--- config.mk ---
export PLATFORM = ihp-sg13g2
export DESIGN_NAME = req_queue_flat
export DESIGN_NICKNAME = d
export VERILOG_FILES = /design/src/rtl/req_queue_if.sv /design/src/rtl/req_queue.sv /design/src/flat_wrapper.sv
export SDC_FILE = /design/constraint.sdc
export NUM_CORES = 1
export LEC_CHECK = 0
export BUFFER_PORTS_ARGS = -buffer_cell sg13g2_buf_4
export CAP_MARGIN = 20
export CORE_ASPECT_RATIO = 1.5
export CORE_MARGIN = 18
export CORE_UTILIZATION = 30
export DETAILED_ROUTE_END_ITERATION = 8
export GPL_TIMING_DRIVEN = 1
export PLACE_DENSITY = 0.57
export SYNTH_ARGS = -nofsm -noshare
export SYNTH_HDL_FRONTEND = slang
export SYNTH_SLANG_ARGS = --single-unit
--- constraint.sdc ---
create_clock -name clk -period 1.43 [get_ports clk]
set_clock_uncertainty 0.15 [all_clocks]
set_input_delay 0 -clock clk [delete_from_list [all_inputs] [get_ports clk]]
set_output_delay 0 -clock clk [all_outputs]
set_load 0.005 [all_outputs]
--- src/rtl/req_queue_if.sv ---
// Requester/arbiter-facing bundle of one request queue.
// The slave side is the queue; the master side is the requester plus the arbiter stall.
interface req_queue_if #(
  parameter int WIDTH = 8,
  parameter int DEPTH = 4
);
  localparam int CW = $clog2(DEPTH) + 1;

  logic             in_valid;
  logic [WIDTH-1:0] in_data;
  logic             out_full;
  logic             out_valid;
  logic [WIDTH-1:0] out_data;
  logic             in_stall;
  logic [CW-1:0]    out_count;
  logic             out_overflow;
  logic             out_starved;

  modport slave (
    input  in_valid, in_data, in_stall,
    output out_full, out_valid, out_data, out_count, out_overflow, out_starved
  );

  modport master (
    output in_valid, in_data, in_stall,
    input  out_full, out_valid, out_data, out_count, out_overflow, out_starved
  );
endinterface

--- src/rtl/req_queue.sv ---
// Per-requester FIFO feeding one arbiter input.
// Sticky overflow on a dropped write; starvation flag when the head is stalled too long.
module req_queue #(
  parameter int WIDTH        = 8,
  parameter int DEPTH        = 4,
  parameter int STARVE_LIMIT = 8
) (
  input  logic         clk,
  input  logic         reset,
  req_queue_if.slave   q
);
  localparam int AW = $clog2(DEPTH);
  localparam int CW = AW + 1;
  localparam int SW = $clog2(STARVE_LIMIT + 1);

  logic [WIDTH-1:0] mem_q [DEPTH];
  logic [AW-1:0]    wr_ptr_q, wr_ptr_d;
  logic [AW-1:0]    rd_ptr_q, rd_ptr_d;
  logic [CW-1:0]    count_q, count_d;
  logic             ovf_q, ovf_d;
  logic [SW-1:0]    starve_q, starve_d;
  logic             starved_q, starved_d;
  logic             valid, full, push, pop;

  // Status comes from registers only, so nothing from the inputs reaches the outputs.
  assign valid = (count_q != '0);
  assign full  = (count_q == CW'(DEPTH));

  assign q.out_valid    = valid;
  assign q.out_full     = full;
  assign q.out_data     = valid ? mem_q[rd_ptr_q] : '0;
  assign q.out_count    = count_q;
  assign q.out_overflow = ovf_q;
  assign q.out_starved  = starved_q;

  // A full queue rejects writes even when the head pops this cycle.
  always_comb begin
    push     = q.in_valid && !full;
    pop      = valid && !q.in_stall;
    wr_ptr_d = push ? wr_ptr_q + AW'(1) : wr_ptr_q;
    rd_ptr_d = pop  ? rd_ptr_q + AW'(1) : rd_ptr_q;
    count_d  = count_q;
    case ({push, pop})
      2'b10:   count_d = count_q + CW'(1);
      2'b01:   count_d = count_q - CW'(1);
      default: count_d = count_q;
    endcase
    ovf_d = ovf_q | (q.in_valid & full);
    if (valid && q.in_stall)
      starve_d = (starve_q == SW'(STARVE_LIMIT)) ? starve_q : starve_q + SW'(1);
    else
      starve_d = '0;
    starved_d = (starve_d == SW'(STARVE_LIMIT));
  end

  always_ff @(posedge clk or posedge reset) begin
    if (reset) begin
      wr_ptr_q  <= '0;
      rd_ptr_q  <= '0;
      count_q   <= '0;
      ovf_q     <= 1'b0;
      starve_q  <= '0;
      starved_q <= 1'b0;
    end else begin
      wr_ptr_q  <= wr_ptr_d;
      rd_ptr_q  <= rd_ptr_d;
      count_q   <= count_d;
      ovf_q     <= ovf_d;
      starve_q  <= starve_d;
      starved_q <= starved_d;
    end
  end

  // Storage needs no reset: out_data is masked whenever the queue is empty.
  always_ff @(posedge clk) begin
    if (push) mem_q[wr_ptr_q] <= q.in_data;
  end
endmodule
--- src/flat_wrapper.sv ---
// flat-port wrapper written by rule: the top's interface ports become plain ports
module req_queue_flat 
#(
  parameter int WIDTH        = 8,
  parameter int DEPTH        = 4,
  parameter int STARVE_LIMIT = 8
)
  (clk, reset, q_in_valid, q_in_data, q_in_stall, q_out_full, q_out_valid, q_out_data, q_out_count, q_out_overflow, q_out_starved);
  req_queue_if #(.WIDTH(WIDTH), .DEPTH(DEPTH)) q_i ();
  input  logic clk;
  input  logic reset;
  input wire logic [$bits(q_i.in_valid)-1:0] q_in_valid;
  input wire logic [$bits(q_i.in_data)-1:0] q_in_data;
  input wire logic [$bits(q_i.in_stall)-1:0] q_in_stall;
  output wire logic [$bits(q_i.out_full)-1:0] q_out_full;
  output wire logic [$bits(q_i.out_valid)-1:0] q_out_valid;
  output wire logic [$bits(q_i.out_data)-1:0] q_out_data;
  output wire logic [$bits(q_i.out_count)-1:0] q_out_count;
  output wire logic [$bits(q_i.out_overflow)-1:0] q_out_overflow;
  output wire logic [$bits(q_i.out_starved)-1:0] q_out_starved;
  assign q_i.in_valid = q_in_valid;
  assign q_i.in_data = q_in_data;
  assign q_i.in_stall = q_in_stall;
  assign q_out_full = q_i.out_full;
  assign q_out_valid = q_i.out_valid;
  assign q_out_data = q_i.out_data;
  assign q_out_count = q_i.out_count;
  assign q_out_overflow = q_i.out_overflow;
  assign q_out_starved = q_i.out_starved;
  req_queue #(.WIDTH(WIDTH), .DEPTH(DEPTH), .STARVE_LIMIT(STARVE_LIMIT)) u_core (.clk(clk), .reset(reset), .q(q_i));
endmodule
--- ihp-sg13g2_excerpts/config.mk ---
# Excerpt of ihp-sg13g2/config.mk
# The design's config.mk overrides what is set with ?=.
export DONT_USE_CELLS += \
sg13g2_lgcp_1 \
sg13g2_sighold \
sg13g2_slgcp_1 \
sg13g2_dfrbp_2
export CORE_MARGIN ?= 17.5
export PLACE_DENSITY ?= 0.65
export MIN_ROUTING_LAYER    ?= Metal2
export MAX_ROUTING_LAYER    ?= Metal5
--- ihp-sg13g2_excerpts/tech.lef ---
# Excerpt of ihp-sg13g2/lef/sg13g2_tech.lef
LAYER Metal1
  TYPE ROUTING ;
  DIRECTION HORIZONTAL ;
  PITCH 0.42 ;
  WIDTH 0.16 ;
END Metal1
LAYER Metal2
  TYPE ROUTING ;
  DIRECTION VERTICAL ;
  PITCH 0.48 ;
  WIDTH 0.20 ;
END Metal2
LAYER Metal3
  TYPE ROUTING ;
  DIRECTION HORIZONTAL ;
  PITCH 0.42 ;
  WIDTH 0.20 ;
END Metal3
LAYER Metal4
  TYPE ROUTING ;
  DIRECTION VERTICAL ;
  PITCH 0.48 ;
  WIDTH 0.20 ;
END Metal4
LAYER Metal5
  TYPE ROUTING ;
  DIRECTION HORIZONTAL ;
  PITCH 0.42 ;
  WIDTH 0.20 ;
END Metal5
# Excerpt of ihp-sg13g2/lef/sg13g2_stdcell.lef
SITE CoreSite
  CLASS CORE ;
  SIZE 0.48 BY 3.78 ;
END CoreSite
--- ihp-sg13g2_excerpts/setRC.tcl ---
# Excerpt of ihp-sg13g2/setRC.tcl
# Resistance in kohm and capacitance in pF, per um of wire. Final timing uses extracted values instead.
set_layer_rc -layer Metal2 -resistance 2.53519E-03 -capacitance 1.69121E-04
set_layer_rc -layer Metal3 -resistance 1.54329E-03 -capacitance 1.82832E-04
set_layer_rc -layer Metal4 -resistance 6.31424E-04 -capacitance 1.66454E-04
set_layer_rc -layer Metal5 -resistance 6.84051E-04 -capacitance 8.57431E-05
set_wire_rc -signal -resistance 2.07259E-03 -capacitance 1.73072E-04
set_wire_rc -clock -resistance 2.48603E-03 -capacitance 1.44812E-04
--- ihp-sg13g2_excerpts/cells.lib ---
/* Excerpt of the cell library that the flow read, with its values unchanged. It holds, for a
   selection of cell families, the type with the most instances after synthesis (run 1). It also
   covers part of the worst setup path after synthesis (run 1). Some of that path's arcs have their
   delay table, in full. Where several tables fit an arc's edges, the slowest sets its delay; tables
   that set no delay on this path are left out. The other tables are samples, cut to their first
   index points. Other cells, attributes and tables are omitted. */
/* ihp-sg13g2/lib/sg13g2_stdcell_typ_1p20V_25C.lib */
library (sg13g2_stdcell_typ_1p20V_25C) {
  delay_model : table_lookup;
  capacitive_load_unit (1,pf);
  leakage_power_unit : "1pW";
  time_unit : "1ns";
  voltage_unit : "1V";
  input_threshold_pct_fall : 50;
  input_threshold_pct_rise : 50;
  nom_temperature : 25;
  nom_voltage : 1.2;
  output_threshold_pct_fall : 50;
  output_threshold_pct_rise : 50;
  slew_lower_threshold_pct_fall : 20;
  slew_lower_threshold_pct_rise : 20;
  slew_upper_threshold_pct_fall : 80;
  slew_upper_threshold_pct_rise : 80;
  operating_conditions (sg13g2_stdcell_typ_1p20V_25C) {
    process : 1;
    temperature : 25;
    voltage : 1.2;
  }
  power_lut_template (POWER_7x7ds1) {
    variable_1 : input_transition_time;
    variable_2 : total_output_net_capacitance;
  }
  lu_table_template (TIMING_DELAY_7x7ds1) {
    variable_1 : input_net_transition;
    variable_2 : total_output_net_capacitance;
  }
  power_lut_template (passive_POWER_7x1ds1) {
    variable_1 : input_transition_time;
  }
  cell (sg13g2_and2_1) {
    area : 9.072;
    pin (X) {
      direction : "output";
      function : "(A*B)";
      timing () {
        related_pin : "B";
        timing_sense : positive_unate;
        timing_type : combinational;
        cell_fall (TIMING_DELAY_7x7ds1) {
          index_1 ("0.0186, 0.0966, 0.174, 0.3294, 0.6408, 1.263, 2.5074");
          index_2 ("0.001, 0.0234, 0.039, 0.0648, 0.108, 0.18, 0.3");
          values ( \
            "0.0614448, 0.117965, 0.153018, 0.210706, 0.306659, 0.466508, 0.732921", \
            "0.0973659, 0.155017, 0.190214, 0.247848, 0.344, 0.503835, 0.770086", \
            "0.120862, 0.179861, 0.215178, 0.272913, 0.36892, 0.528953, 0.795142", \
            "0.154212, 0.216689, 0.252002, 0.309939, 0.406068, 0.566132, 0.832455", \
            "0.199945, 0.269128, 0.304506, 0.362277, 0.458214, 0.618285, 0.88465", \
            "0.256306, 0.336777, 0.373573, 0.431159, 0.526749, 0.68673, 0.952606", \
            "0.325908, 0.424188, 0.463893, 0.524454, 0.62005, 0.77953, 1.04597" \
          );
        }
      }
    }
    pin (A) {
      direction : "input";
      capacitance : 0.00254256;
      rise_capacitance : 0.00254437;
      fall_capacitance : 0.00254074;
    }
    pin (B) {
      direction : "input";
      capacitance : 0.00253612;
      rise_capacitance : 0.0025895;
      fall_capacitance : 0.00248274;
    }
  }
  cell (sg13g2_dfrbpq_1) {
    area : 48.9888;
    cell_leakage_power : 510.516;
    pin (Q) {
      direction : "output";
      function : "IQ";
      timing () {
        related_pin : "CLK";
        timing_sense : non_unate;
        timing_type : rising_edge;
        cell_rise (TIMING_DELAY_7x7ds1) {
          index_1 ("0.0186, 0.0966, 0.174, 0.3294, 0.6408, 1.263, 2.5074");
          index_2 ("0.001, 0.0234, 0.039, 0.0648, 0.108, 0.18, 0.3");
          values ( \
            "0.156312, 0.221556, 0.264872, 0.336742, 0.456284, 0.655461, 0.98727", \
            "0.193883, 0.259702, 0.303134, 0.374646, 0.494267, 0.693571, 1.02603", \
            "0.219552, 0.28525, 0.328671, 0.400172, 0.519756, 0.718981, 1.05283", \
            "0.258003, 0.323679, 0.367198, 0.438686, 0.558207, 0.75734, 1.0894", \
            "0.313349, 0.378983, 0.422406, 0.494019, 0.613563, 0.812697, 1.14462", \
            "0.389671, 0.455303, 0.498808, 0.570266, 0.689911, 0.889149, 1.22102", \
            "0.492522, 0.55849, 0.601935, 0.673454, 0.793027, 0.992345, 1.32417" \
          );
        }
      }
    }
    pin (CLK) {
      direction : "input";
      capacitance : 0.00276968;
      rise_capacitance : 0.00296935;
      fall_capacitance : 0.00253673;
      internal_power () {
        rise_power (passive_POWER_7x1ds1) {
          index_1 ("0.0186, 0.0966");
          values ( \
            "0.0110468, 0.0106605" \
          );
        }
      }
    }
    pin (D) {
      direction : "input";
      capacitance : 0.00141962;
      rise_capacitance : 0.00140953;
      fall_capacitance : 0.00142972;
    }
    pin (RESET_B) {
      direction : "input";
      capacitance : 0.00508666;
      rise_capacitance : 0.00509659;
      fall_capacitance : 0.00507838;
    }
    ff (IQ,IQN) {
      clear : "RESET_B'";
      clocked_on : "CLK";
      next_state : "D";
    }
  }
  cell (sg13g2_inv_1) {
    area : 5.4432;
    cell_leakage_power : 63.0032;
    pin (Y) {
      direction : "output";
      function : "!(A)";
    }
    pin (A) {
      direction : "input";
      capacitance : 0.00286745;
      rise_capacitance : 0.0029192;
      fall_capacitance : 0.00281571;
    }
  }
  cell (sg13g2_mux2_1) {
    area : 18.144;
    cell_leakage_power : 246.339;
    pin (X) {
      direction : "output";
      function : "(!S*A0)+(S*A1)";
      timing () {
        related_pin : "S";
        timing_sense : negative_unate;
        timing_type : combinational;
        when : "(A0 * !A1)";
        cell_fall (TIMING_DELAY_7x7ds1) {
          index_1 ("0.0186, 0.0966, 0.174, 0.3294, 0.6408, 1.263, 2.5074");
          index_2 ("0.001, 0.0234, 0.039, 0.0648, 0.108, 0.18, 0.3");
          values ( \
            "0.138607, 0.204684, 0.240811, 0.299048, 0.395457, 0.555442, 0.821987", \
            "0.171992, 0.237997, 0.274246, 0.332492, 0.428918, 0.58914, 0.855724", \
            "0.193266, 0.259153, 0.295551, 0.353757, 0.450214, 0.610351, 0.876965", \
            "0.223782, 0.289763, 0.326061, 0.384371, 0.480781, 0.640974, 0.90745", \
            "0.268417, 0.334422, 0.370815, 0.429111, 0.525507, 0.685743, 0.952196", \
            "0.330238, 0.396961, 0.433315, 0.491585, 0.588106, 0.748273, 1.01484", \
            "0.412935, 0.481315, 0.517845, 0.576458, 0.672935, 0.833431, 1.0999" \
          );
        }
      }
      internal_power () {
        related_pin : "S";
        rise_power (POWER_7x7ds1) {
          index_1 ("0.0186, 0.0966");
          index_2 ("0.001, 0.0234, 0.039");
          values ( \
            "0.00907677, 0.00945737, 0.00948487", \
            "0.00898543, 0.00934673, 0.00940513" \
          );
        }
      }
    }
    pin (A0) {
      direction : "input";
      capacitance : 0.00278055;
      rise_capacitance : 0.00282301;
      fall_capacitance : 0.00273808;
    }
    pin (A1) {
      direction : "input";
      capacitance : 0.00288461;
      rise_capacitance : 0.0029269;
      fall_capacitance : 0.00284232;
    }
    pin (S) {
      direction : "input";
      capacitance : 0.00505031;
      rise_capacitance : 0.00509659;
      fall_capacitance : 0.00500403;
    }
  }
  cell (sg13g2_nand2_1) {
    area : 7.2576;
    cell_leakage_power : 81.2456;
    pin (Y) {
      direction : "output";
      function : "!(A*B)";
    }
    pin (A) {
      direction : "input";
      capacitance : 0.00288593;
      rise_capacitance : 0.00292764;
      fall_capacitance : 0.00284422;
    }
    pin (B) {
      direction : "input";
      capacitance : 0.00297812;
      rise_capacitance : 0.00309603;
      fall_capacitance : 0.0028602;
    }
  }
  cell (sg13g2_nor2b_1) {
    area : 9.072;
    cell_leakage_power : 130.258;
    pin (Y) {
      direction : "output";
      function : "!(A+!B_N)";
    }
    pin (A) {
      direction : "input";
      capacitance : 0.00292348;
      rise_capacitance : 0.00299738;
      fall_capacitance : 0.00284958;
    }
    pin (B_N) {
      direction : "input";
      capacitance : 0.00226593;
      rise_capacitance : 0.00229613;
      fall_capacitance : 0.00223574;
    }
  }
}
# Cells and area after synthesis (run 1), for the excerpt's cell types
# lib_cell n total_area_um2
set synth_cells_by_type {}
lappend synth_cells_by_type {dfrbpq_1 45 2204.5}
lappend synth_cells_by_type {mux2_1 33 598.8}
lappend synth_cells_by_type {nor2b_1 9 81.6}
lappend synth_cells_by_type {nand2_1 6 43.5}
lappend synth_cells_by_type {inv_1 6 32.7}
lappend synth_cells_by_type {and2_1 4 36.3}
lappend synth_cells_by_type {{other types (22)} 54 809.2}
lappend synth_cells_by_type {total 157 3806.6}

# Slew, load and delay along the worst setup path after synthesis (run 1)
# No wires, ideal clock.
dict set report synth_launch {
  kind {reg2reg}
  launch_clock_arrival_ns 0.0000
}
# lib_cell arc edges input_slew_ns load_cap_pF arc_delay_ns t_out_ns
set synth_path_arcs {}
lappend synth_path_arcs {dfrbpq_1 CLK->Q rise->rise 0.0000 0.0137 0.1843 0.1843}
lappend synth_path_arcs {buf_8 A->X rise->rise 0.0659 0.0326 0.0913 0.2756}
lappend synth_path_arcs {nor2_2 B->Y rise->fall 0.0317 0.0055 0.0292 0.3048}
lappend synth_path_arcs {and2_1 B->X fall->fall 0.0387 0.0036 0.0772 0.3819}
lappend synth_path_arcs {buf_4 A->X fall->fall 0.0247 0.0182 0.0773 0.4592}
lappend synth_path_arcs {nor4_2 D->Y fall->rise 0.0291 0.0408 0.3068 0.7661}
lappend synth_path_arcs {mux2_1 S->X rise->fall 0.3953 0.0014 0.2345 1.0006}
dict set report synth_path_end {
  arrival_ns 1.0006
  t_required_ns 1.1579
  setup_slack_ns 0.1574
}

==> results.py, run 1 <==
metrics = {
    "critical_path": {
        "critPathKind": "flip-flop to primary output",
        "crit_chain": "buf_1 -> nor3_2 -> buf_2 -> nor2b_1 -> buf_4",
        "critPathTopFamily": "buffers and inverters",
        "cp.arrival_ns": 1.11,
        "critPathMaxFanout": 7,
        "timing.critical_path.to_type": "primary output",
        "critPathBufInv": 3,
        "cp_data_required_time_ns": 1.28,
        "crit_path_start_kind": "flip-flop",
        "cpMaxStageDelayCell": "dfrbpq_1",
        "crit_path_max_incr_delay_ns": 0.20,
    },
    "synthesis": {
        "synth_top_area_cell": "dfrbpq_1",
        "synthCells": 157,
        "synthFlopType": "dfrbpq_1",
        "synth_top_area_frac": 0.579,
        "synth.area.top_cells": "dfrbpq_1, mux2_1, mux4_1",
        "ys_seq_area_frac": 0.579,
        "synth_area_um2": 3810,
        "avgSynthCellArea_um2": 24.2,
        "ys_warn_count": 1,
        "synthTopCellsByCount": "dfrbpq_1, mux2_1, nor2b_1",
        "ys_types": 28,
        "yosysMostFrequentCell": "dfrbpq_1",
        "synth-seq-cells": 45,
    },
    "sta": {
        "finalSetupViolCount": 0,
        "hold_viol_final": 0,
        "fin_crit_sh": 0.884,
        "rsz0062_at_grt": "no",
        "timing.final.max_slew_violations": 0,
        "drv_fanout": 0,
        "max_freq_ghz": 0.791,
        "slew_headroom": 0.890,
        "worst_pin_slew_ns": 0.276,
        "setup_tns_ns": 0,
        "fin_crit_ns": 1.26,
        "hold_slack_ns": 0.143,
        "setup_ws_ns": 0.165,
    },
    "placement": {
        "port_buffers": 26,
        "routabilityCongestion": 0.460,
        "dpl.hpwl_um": 4550,
        "pre_cts_slack_ns": 0.167,
        "place_inst": 217,
    },
    "clock_network": {
        "clock_path_buffers": 2,
        "cts_root_buf": "buf_4",
        "cts_tree": "done",
        "numClockSinks": 45,
        "clkLatencyLatePin_ns": 0.23,
        "postCtsSetupBuffers": 0,
        "clkTransAtPathRegs_ns": 0.05,
        "cts_made_buffers": 9,
        "cts.htree.levels": 3,
    },
    "detailed_routing": {
        "routed_wl_um": 6200,
        "routed_via_density": 5.52,
        "dr.pass1.iters": 4,
        "drt-wirelength-per-cell_um": 25.8,
        "drc": 0,
        "vias": 1324,
        "drt_iter0_drc": 46,
        "ant_nets": 0,
    },
    "grt": {
        "grt_pass1_vias": 1487,
        "gr-total-overflow": 0,
        "grt_max_degree": 9,
        "grt_pass1_wl_um": 9920,
        "grt_use_total": 0.0425,
        "antenna_found_initial": 0,
    },
    "floorplan": {
        "fp.dieW_um": 128,
        "pin_count": 27,
        "row_count": 36,
        "start_util": 0.305,
        "dieHeight_um": 174,
        "core-area_um2": 12500,
        "die_area_um2": 22300,
        "tap_cells": 0,
    },
    "final_layout": {
        "diodes": 0,
        "multi_input_comb_area_um2": 1480,
        "seqCellArea_um2": 2210,
        "fill_cells": 782,
        "nets": 251,
        "drive_above_1_share": 0.179,
        "fin_cells": 240,
        "final_core_util": 0.380,
        "syn2layout_area_growth_pct": 24.5,
    },
    "power": {
        "p_leak_nw": 508,
        "ir_drop_uv": 9150,
        "p_per_area_nw_per_um2": 1030,
    },
    "worst_hold_path": {
        "hp-class": "flip-flop to flip-flop",
    },
    "outcome": {
        "status": "finished clean",
    },
    "run": {
        "cap_violations": 0,
    },
}
## state kept, by name (all words and copies together) (netlist names)
name / cells
u_core.mem_q: 32
u_core.starve_q: 4
u_core.q.out_count: 3
u_core.rd_ptr_q: 2
u_core.wr_ptr_q: 2
u_core.q.out_overflow: 1
u_core.q.out_starved: 1
## metal layers
layer	vias up	global-route usage	wire (um)
Metal4	0	0	22
Metal1	730	-	-
Metal3	7	0.0635	2610
Metal2	587	0.111	3570
Metal5	-	0	0
## what timing repair did
action	4_1_cts	5_1_grt
hold endpoints to repair	52	0
hold buffers	11	0
endpoints found under the setup margin	0	7
resized for setup	0	2
## where the power goes
part / internal (mW) / switching [mW]
Sequential: 2.51 / 0.274
Combinational: 1.08 / 0.519
Clock: 0.238 / 0.279
Total: 3.82 / 1.07
## stage by stage
| step | instance area [um^2] | total power, mW |
|---|---|---|
| floorplan | 4030 | 3.79 |
| global placement | 4410 | 4.41 |
| detailed placement | 4410 | 4.42 |
| CTS | 4730 | 4.97 |
| global route | 4740 | 5.18 |
| finish | 4740 | 4.90 |
## cells by family after synthesis
family	synth area share
DFF	0.579
muxes	0.237
and+or+nand+nor	0.0991
buffers and inverters	0.0291
AOI/OAI and AO/OA	0.0305
xor gates and xnor gates	0.0229
other	0.00191
## path summary, 6_finish.rpt
path	start	endpoint	slack (ns)	cells after the start
max in group asynchronous	reset	u_core.wr_ptr_q[1]	0.51	4
min in group asynchronous	reset	u_core.rd_ptr_q[1]	0.38	3
worst min register to register	u_core.starve_q[3]	u_core.starve_q[3]	0.14	2
worst min-delay path	u_core.starve_q[3]	u_core.starve_q[3]	0.14	2
worst max register to register	u_core.q.out_count[0]	u_core.mem_q[2][6]	0.17	5
worst max-delay path	u_core.q.out_count[2]	q_out_data[5]	0.17	5
## placed cells by master (no fill, tap or decap), drive strengths merged
| cell type | n |
|---|---|
| a21o | 3 |
| a21oi | 5 |
| a221oi | 1 |
| and2 | 4 |
| and3 | 1 |
| buf | 45 |
| dfrbpq | 45 |
| dlygate4sd3 | 11 |
| inv | 9 |
| mux2 | 33 |
| mux4 | 8 |
| nand2 | 6 |
| nand2b | 3 |
| nand3 | 2 |
| nand3b | 1 |
| nor2 | 7 |
| nor2b | 9 |
| nor3 | 5 |
| nor4 | 1 |
| o21ai | 2 |
| or4 | 1 |
| tiehi | 32 |
| xnor2 | 3 |
| xor2 | 3 |
## area by class of cell
class                           count  area share
Timing Repair Buffer               47       0.134
Clock inverter                      3     0.00345
Multi-Input combinational cell     98       0.313
Inverter                            6     0.00689
Sequential cell                    45       0.466
Tie cell                           32      0.0490
Clock buffer                        9      0.0276
## tightest hold or removal path: stages (launching register included)
cell	delay (ns)
dfrbpq_1	0.18
nand2_1	0.03
a21oi_1	0.05
No activity file was read; power rests on OpenSTA's default activity.
==> run 2: changes to the inputs <==
--- a/config.mk
+++ b/config.mk
@@ -13,6 +13,7 @@
 export DETAILED_ROUTE_END_ITERATION = 8
 export GPL_TIMING_DRIVEN = 1
 export PLACE_DENSITY = 0.57
+export SLEW_MARGIN = 20
 export SYNTH_ARGS = -nofsm -noshare
 export SYNTH_HDL_FRONTEND = slang
 export SYNTH_SLANG_ARGS = --single-unit
==> constraint.sdc (replaced) <==
create_clock -name clk -period 1.6 [get_ports clk]
set_clock_uncertainty 0.15 [all_clocks]
set_input_delay 0 -clock clk [delete_from_list [all_inputs] [get_ports clk]]
set_output_delay 0 -clock clk [all_outputs]
set_load 0.005 [all_outputs]
==> run 2 against run 1 <==
Worst setup slack improved by 0.059 ns; first-iteration DRC count increased by 65%; highest routed layer unchanged; register-to-register slack improved by 0.14 ns; clock-buffer cell count unchanged; clock power decreased by 10%; final cell count decreased by 0.42%; worst hold slack got worse by 0.0012 ns; power decreased by 11%.
==> results.py, run 2 (same netlist as run 1, synthesis figures left out) <==
metrics = {
    "final_layout": {
        "nets": 250,
        "most-common-layout-cells": "dfrbpq_1, buf_4, mux2_1",
        "seqCellArea_um2": 2200,
        "regMostFlops": "u_core.mem_q",
        "drive_above_1_share": 0.167,
        "final_core_util": 0.379,
        "syn2layout_area_growth_pct": 24.1,
        "fill_cells": 788,
        "largest_reg_flops": 32,
        "mostFrequentLayoutCell": "dfrbpq_1",
        "multi_input_comb_area_um2": 1480,
        "diodes": 0,
    },
    "critical_path": {
        "cp_data_required_time_ns": 1.45,
        "r2r_slack_ns": 0.31,
        "critPathKind": "flip-flop to primary output",
        "ff2ff_path_depth": 4,
        "cp.arrival_ns": 1.23,
        "r2r-start": "u_core.q.out_count[0]",
        "timing.critical_path.to_type": "primary output",
        "r2r_end": "u_core.mem_q[1][3]",
        "crit_path_start_kind": "flip-flop",
        "critPathMaxFanout": 7,
    },
    "sta": {
        "fin_crit_sh": 0.860,
        "slew_headroom": 0.880,
        "setup_ws_ns": 0.224,
        "fin_crit_ns": 1.38,
        "setup_tns_ns": 0,
        "rsz0062_at_grt": "no",
        "drv_fanout": 0,
        "hold_viol_final": 0,
        "timing.final.max_slew_violations": 0,
        "worst_pin_slew_ns": 0.300,
        "finalSetupViolCount": 0,
        "max_freq_ghz": 0.727,
    },
    "grt": {
        "grt_pass1_vias": 1495,
        "grt_max_degree": 9,
        "grt_use_total": 0.0424,
        "antenna_found_initial": 0,
        "gr-total-overflow": 0,
        "grt_pass1_wl_um": 9860,
    },
    "detailed_routing": {
        "ant_nets": 0,
        "drc": 0,
        "vias": 1304,
        "drt-wirelength-per-cell_um": 25.5,
        "drt_iter0_drc": 76,
        "dr.pass1.iters": 4,
        "routed_wl_um": 6090,
        "routed_via_density": 5.46,
    },
    "clock_network": {
        "numClockSinks": 45,
        "clock_path_buffers": 2,
        "cts_root_buf": "buf_4",
        "cts.htree.levels": 3,
        "clkTransAtPathRegs_ns": 0.05,
        "clkLatencyLatePin_ns": 0.23,
        "postCtsSetupBuffers": 0,
        "cts_made_buffers": 9,
        "cts_tree": "done",
    },
    "floorplan": {
        "dieHeight_um": 174,
        "die_area_um2": 22300,
        "pin_count": 27,
        "core-area_um2": 12500,
        "start_util": 0.305,
        "fp.dieW_um": 128,
        "tap_cells": 0,
        "row_count": 36,
    },
    "worst_hold_path": {
        "min_to": "u_core.q.out_overflow",
        "hold_start": "u_core.q.out_overflow",
        "hp-class": "flip-flop to flip-flop",
        "min_path_cells": 1,
    },
    "placement": {
        "routabilityCongestion": 0.462,
        "port_buffers": 26,
        "pre_cts_slack_ns": 0.331,
        "dpl.hpwl_um": 4510,
    },
    "power": {
        "p_leak_nw": 510,
        "p_per_area_nw_per_um2": 923,
        "ir_drop_uv": 2440,
    },
    "run": {
        "cap_violations": 0,
    },
    "outcome": {
        "status": "finished clean",
    },
}
-- run 2: repair_timing --
action | in CTS | in global routing
endpoints found under the hold margin | 50 | 0
setup endpoints to repair | 0 | 0
resized for setup | 0 | 0
hold buffers | 11 | 0
-- run 2: stage by stage --
| stage | hold slack (ns) | power (mW) | area, um^2 | instances |
|---|---|---|---|---|
| detailed placement | 0.0579 | 3.93 | 4400 | 216 |
| CTS | 0.144 | 4.42 | 4720 | 239 |
| global placement | 0.0591 | 3.93 | 4400 | 216 |
| finish | 0.142 | 4.36 | 4720 | 239 |
| floorplan | -0.0314 | 3.39 | 4030 | 188 |
| global route | 0.158 | 4.62 | 4720 | 239 |
-- run 2: worst max-delay path, stage by stage, from the launching register on --
cell	delay [ns]
dfrbpq_1	0.36
buf_2	0.22
mux4_1	0.25
nor2b_1	0.08
buf_4	0.08
-- run 2: area by class of cell --
cell class                      instances  area share
Sequential cell                        45       0.467
Multi-Input combinational cell         98       0.314
Timing Repair Buffer                   46       0.132
Tie cell                               32      0.0492
Clock buffer                            9      0.0276
Inverter                                6     0.00691
Clock inverter                          3     0.00346
-- run 2: worst max-delay path by stage --
stage | start | depth (start not counted) | endpoint
after detailed placement | u_core.q.out_count[0] | 4 | u_core.mem_q[1][7]
after CTS | u_core.rd_ptr_q[0] | 4 | q_out_data[4]
final | u_core.rd_ptr_q[0] | 4 | q_out_data[4]
after global routing | u_core.rd_ptr_q[0] | 4 | q_out_data[3]
after global placement | u_core.q.out_count[0] | 5 | u_core.mem_q[2][4]
after floorplan | u_core.q.out_count[1] | 6 | u_core.mem_q[2][0]
-- run 2: power by group --
group          total (mW)  internal [mW]  switching [mW]
sequential           2.47           2.24           0.232
combinational        1.43          0.958           0.469
clock               0.464          0.212           0.251
-- run 2: routing by layer --
metal   wire (um)  share of wire  global-route usage
Metal5          0              0                   0
Metal4         29         0.0048                   0
Metal3       2550           0.42              0.0622
Metal2       3510           0.58               0.112
==> run 3: changes to the inputs <==
--- a/config.mk
+++ b/config.mk
@@ -5,6 +5,7 @@
 export SDC_FILE = /design/constraint.sdc
 export NUM_CORES = 1
 export LEC_CHECK = 0
+export ABC_AREA = 1
 export BUFFER_PORTS_ARGS = -buffer_cell sg13g2_buf_4
 export CAP_MARGIN = 20
 export CORE_ASPECT_RATIO = 1.5
==> run 3 against run 2 <==
Sequential power down 4%; sequential share of layout area down 1.8 points; fmax rose by 8.7%; synthesized cell count grew 58%; die area grew 5.6%; first-iteration DRC count is 33% lower; non-clock buffer count increased by 6; largest power group unchanged; global-route usage up 0.15 points.
==> results.py, run 3 <==
metrics = {
    "clock_network": {
        "cts_hold_buf": 10,
        "clkTransAtPathRegs_ns": 0.03,
        "clock_path_buffers": 2,
        "postCtsSetupBuffers": 0,
        "numClockSinks": 45,
        "cts_resized": 0,
        "cts_tree": "done",
        "cts.htree.levels": 3,
        "cts_root_buf": "buf_8",
        "cts_made_buffers": 9,
        "clkLatencyLatePin_ns": 0.17,
    },
    "floorplan": {
        "start_util": 0.308,
        "core-area_um2": 13300,
        "pin_count": 27,
        "row_count": 37,
        "dieHeight_um": 179,
        "tap_cells": 0,
        "fp.dieW_um": 131,
        "die_area_um2": 23500,
    },
    "final_layout": {
        "syn2layout_area_growth_pct": 20.2,
        "drive_above_1_share": 0.148,
        "final_area_um2": 4920,
        "final_core_util": 0.370,
        "largest_reg_flops": 32,
        "mostFrequentLayoutCell": "dfrbpq_1",
        "fin_cells": 331,
        "regMostFlops": "u_core.mem_q",
        "fill_cells": 878,
        "seqCellArea_um2": 2200,
        "diodes": 0,
        "nets": 342,
        "multi_input_comb_area_um2": 1420,
        "most-common-layout-cells": "dfrbpq_1, o21ai_1, nand2_1",
    },
    "synthesis": {
        "ys_types": 22,
        "synthTopCellsByCount": "dfrbpq_1, o21ai_1, nand2_1",
        "synth.area.top_cells": "dfrbpq_1, o21ai_1, nand2_1",
        "avgSynthCellArea_um2": 16.5,
        "ys_seq_area_frac": 0.539,
        "synth_top_area_frac": 0.539,
        "synth-seq-cells": 45,
        "synthFlopType": "dfrbpq_1",
        "synthCells": 248,
        "synth_area_um2": 4090,
        "ys_warn_count": 1,
        "yosysMostFrequentCell": "dfrbpq_1",
        "synth_top_area_cell": "dfrbpq_1",
    },
    "sta": {
        "fin_crit_ns": 1.27,
        "drv_fanout": 0,
        "setup_ws_ns": 0.335,
        "hold_viol_final": 0,
        "finalSetupViolCount": 0,
        "timing.final.max_slew_violations": 0,
        "hold_slack_ns": 0.0119,
        "setup_tns_ns": 0,
        "worst_pin_slew_ns": 0.224,
        "max_freq_ghz": 0.790,
        "rsz0062_at_grt": "no",
        "slew_headroom": 0.911,
        "fin_crit_sh": 0.791,
    },
    "grt": {
        "grt_pass1_wl_um": 11100,
        "gr-total-overflow": 0,
        "grt_pass1_vias": 1802,
        "grt_use_metal4": 0,
        "grtUsagemetal3": 0.0604,
        "top_usage_layer": "Metal2",
        "use_metal2": 0.124,
        "antenna_found_initial": 0,
        "grt_max_degree": 9,
        "grt_use_total": 0.0438,
    },
    "critical_path": {
        "timing.critical_path.to_type": "primary output",
        "r2r_slack_ns": 0.38,
        "cp.arrival_ns": 1.12,
        "crit_path_start_kind": "flip-flop",
        "cp_data_required_time_ns": 1.45,
        "r2r_end": "u_core.mem_q[2][7]",
        "critPathKind": "flip-flop to primary output",
        "critPathMaxFanout": 8,
        "r2r-start": "u_core.q.out_count[0]",
        "ff2ff_path_depth": 5,
    },
    "power": {
        "p_total_mw": 4.44,
        "p_leak_nw": 545,
        "ir_drop_uv": 4390,
        "p_per_area_nw_per_um2": 903,
    },
    "detailed_routing": {
        "vias": 1778,
        "drc": 0,
        "dr.pass1.iters": 4,
        "drt_iter0_drc": 51,
        "drt-wirelength-per-cell_um": 20.8,
        "ant_nets": 0,
        "routed_via_density": 5.37,
        "routed_wl_um": 6890,
    },
    "run": {
        "cap_violations": 0,
    },
    "placement": {
        "pre_cts_slack_ns": 0.401,
        "dpl.hpwl_um": 5320,
        "port_buffers": 26,
        "routabilityCongestion": 0.471,
        "place_inst": 309,
        "dpl_cell_area_um2": 4530,
    },
    "worst_hold_path": {
        "hp-class": "input port to async pin",
    },
    "outcome": {
        "status": "finished clean",
    },
}
-- run 3: report_power, final --
group          total [mW]  switching (mW)  internal, mW
Combinational        1.36           0.706         0.659
Sequential           2.37           0.187          2.19
Clock               0.700           0.281         0.419
-- run 3: how the worst max path moves through the flow --
stage                          startpoint                  to  slack [ns]
floorplan           u_core.q.out_count[0]  u_core.mem_q[1][0]        0.55
global placement    u_core.q.out_count[0]  u_core.mem_q[3][2]        0.43
detailed placement  u_core.q.out_count[0]  u_core.mem_q[2][7]        0.40
CTS                    u_core.rd_ptr_q[0]       q_out_data[1]        0.29
global route           u_core.rd_ptr_q[0]       q_out_data[1]        0.16
finish                 u_core.rd_ptr_q[0]       q_out_data[1]        0.33
-- run 3: layer usage --
layer	vias up	wire (um)	share of wire
Metal1	968	-	-
Metal2	794	4010	0.58
Metal3	16	2800	0.41
Metal4	0	82	0.012
Metal5	-	0	0
-- run 3: critical path: stages, from the launching register on --
cell and delay (ns):
dfrbpq_1 0.24, inv_2 0.11, buf_1 0.17, nand2b_1 0.07
nand3_1 0.09, a21oi_1 0.13, buf_4 0.13
-- run 3: layout make-up --
cell class / instances / share of cell area
inverter: 31 / 0.0347
timing repair buffer: 52 / 0.134
sequential: 45 / 0.448
clock buffer: 9 / 0.0432
clock inverter: 3 / 0.00332
multi-input combinational: 159 / 0.290
tie: 32 / 0.0472
-- run 3: cell families (layout without fill, tap and decap cells) --
logic type	Yosys count	after routing	share of synthesized area
other	1	32	0.00177
XOR/XNOR	5	5	0.0177
buffers and inverters	43	95	0.111
AO/OA/AOI/OAI	64	64	0.144
flip-flops	45	45	0.539
AND/OR/NAND/NOR	90	90	0.186
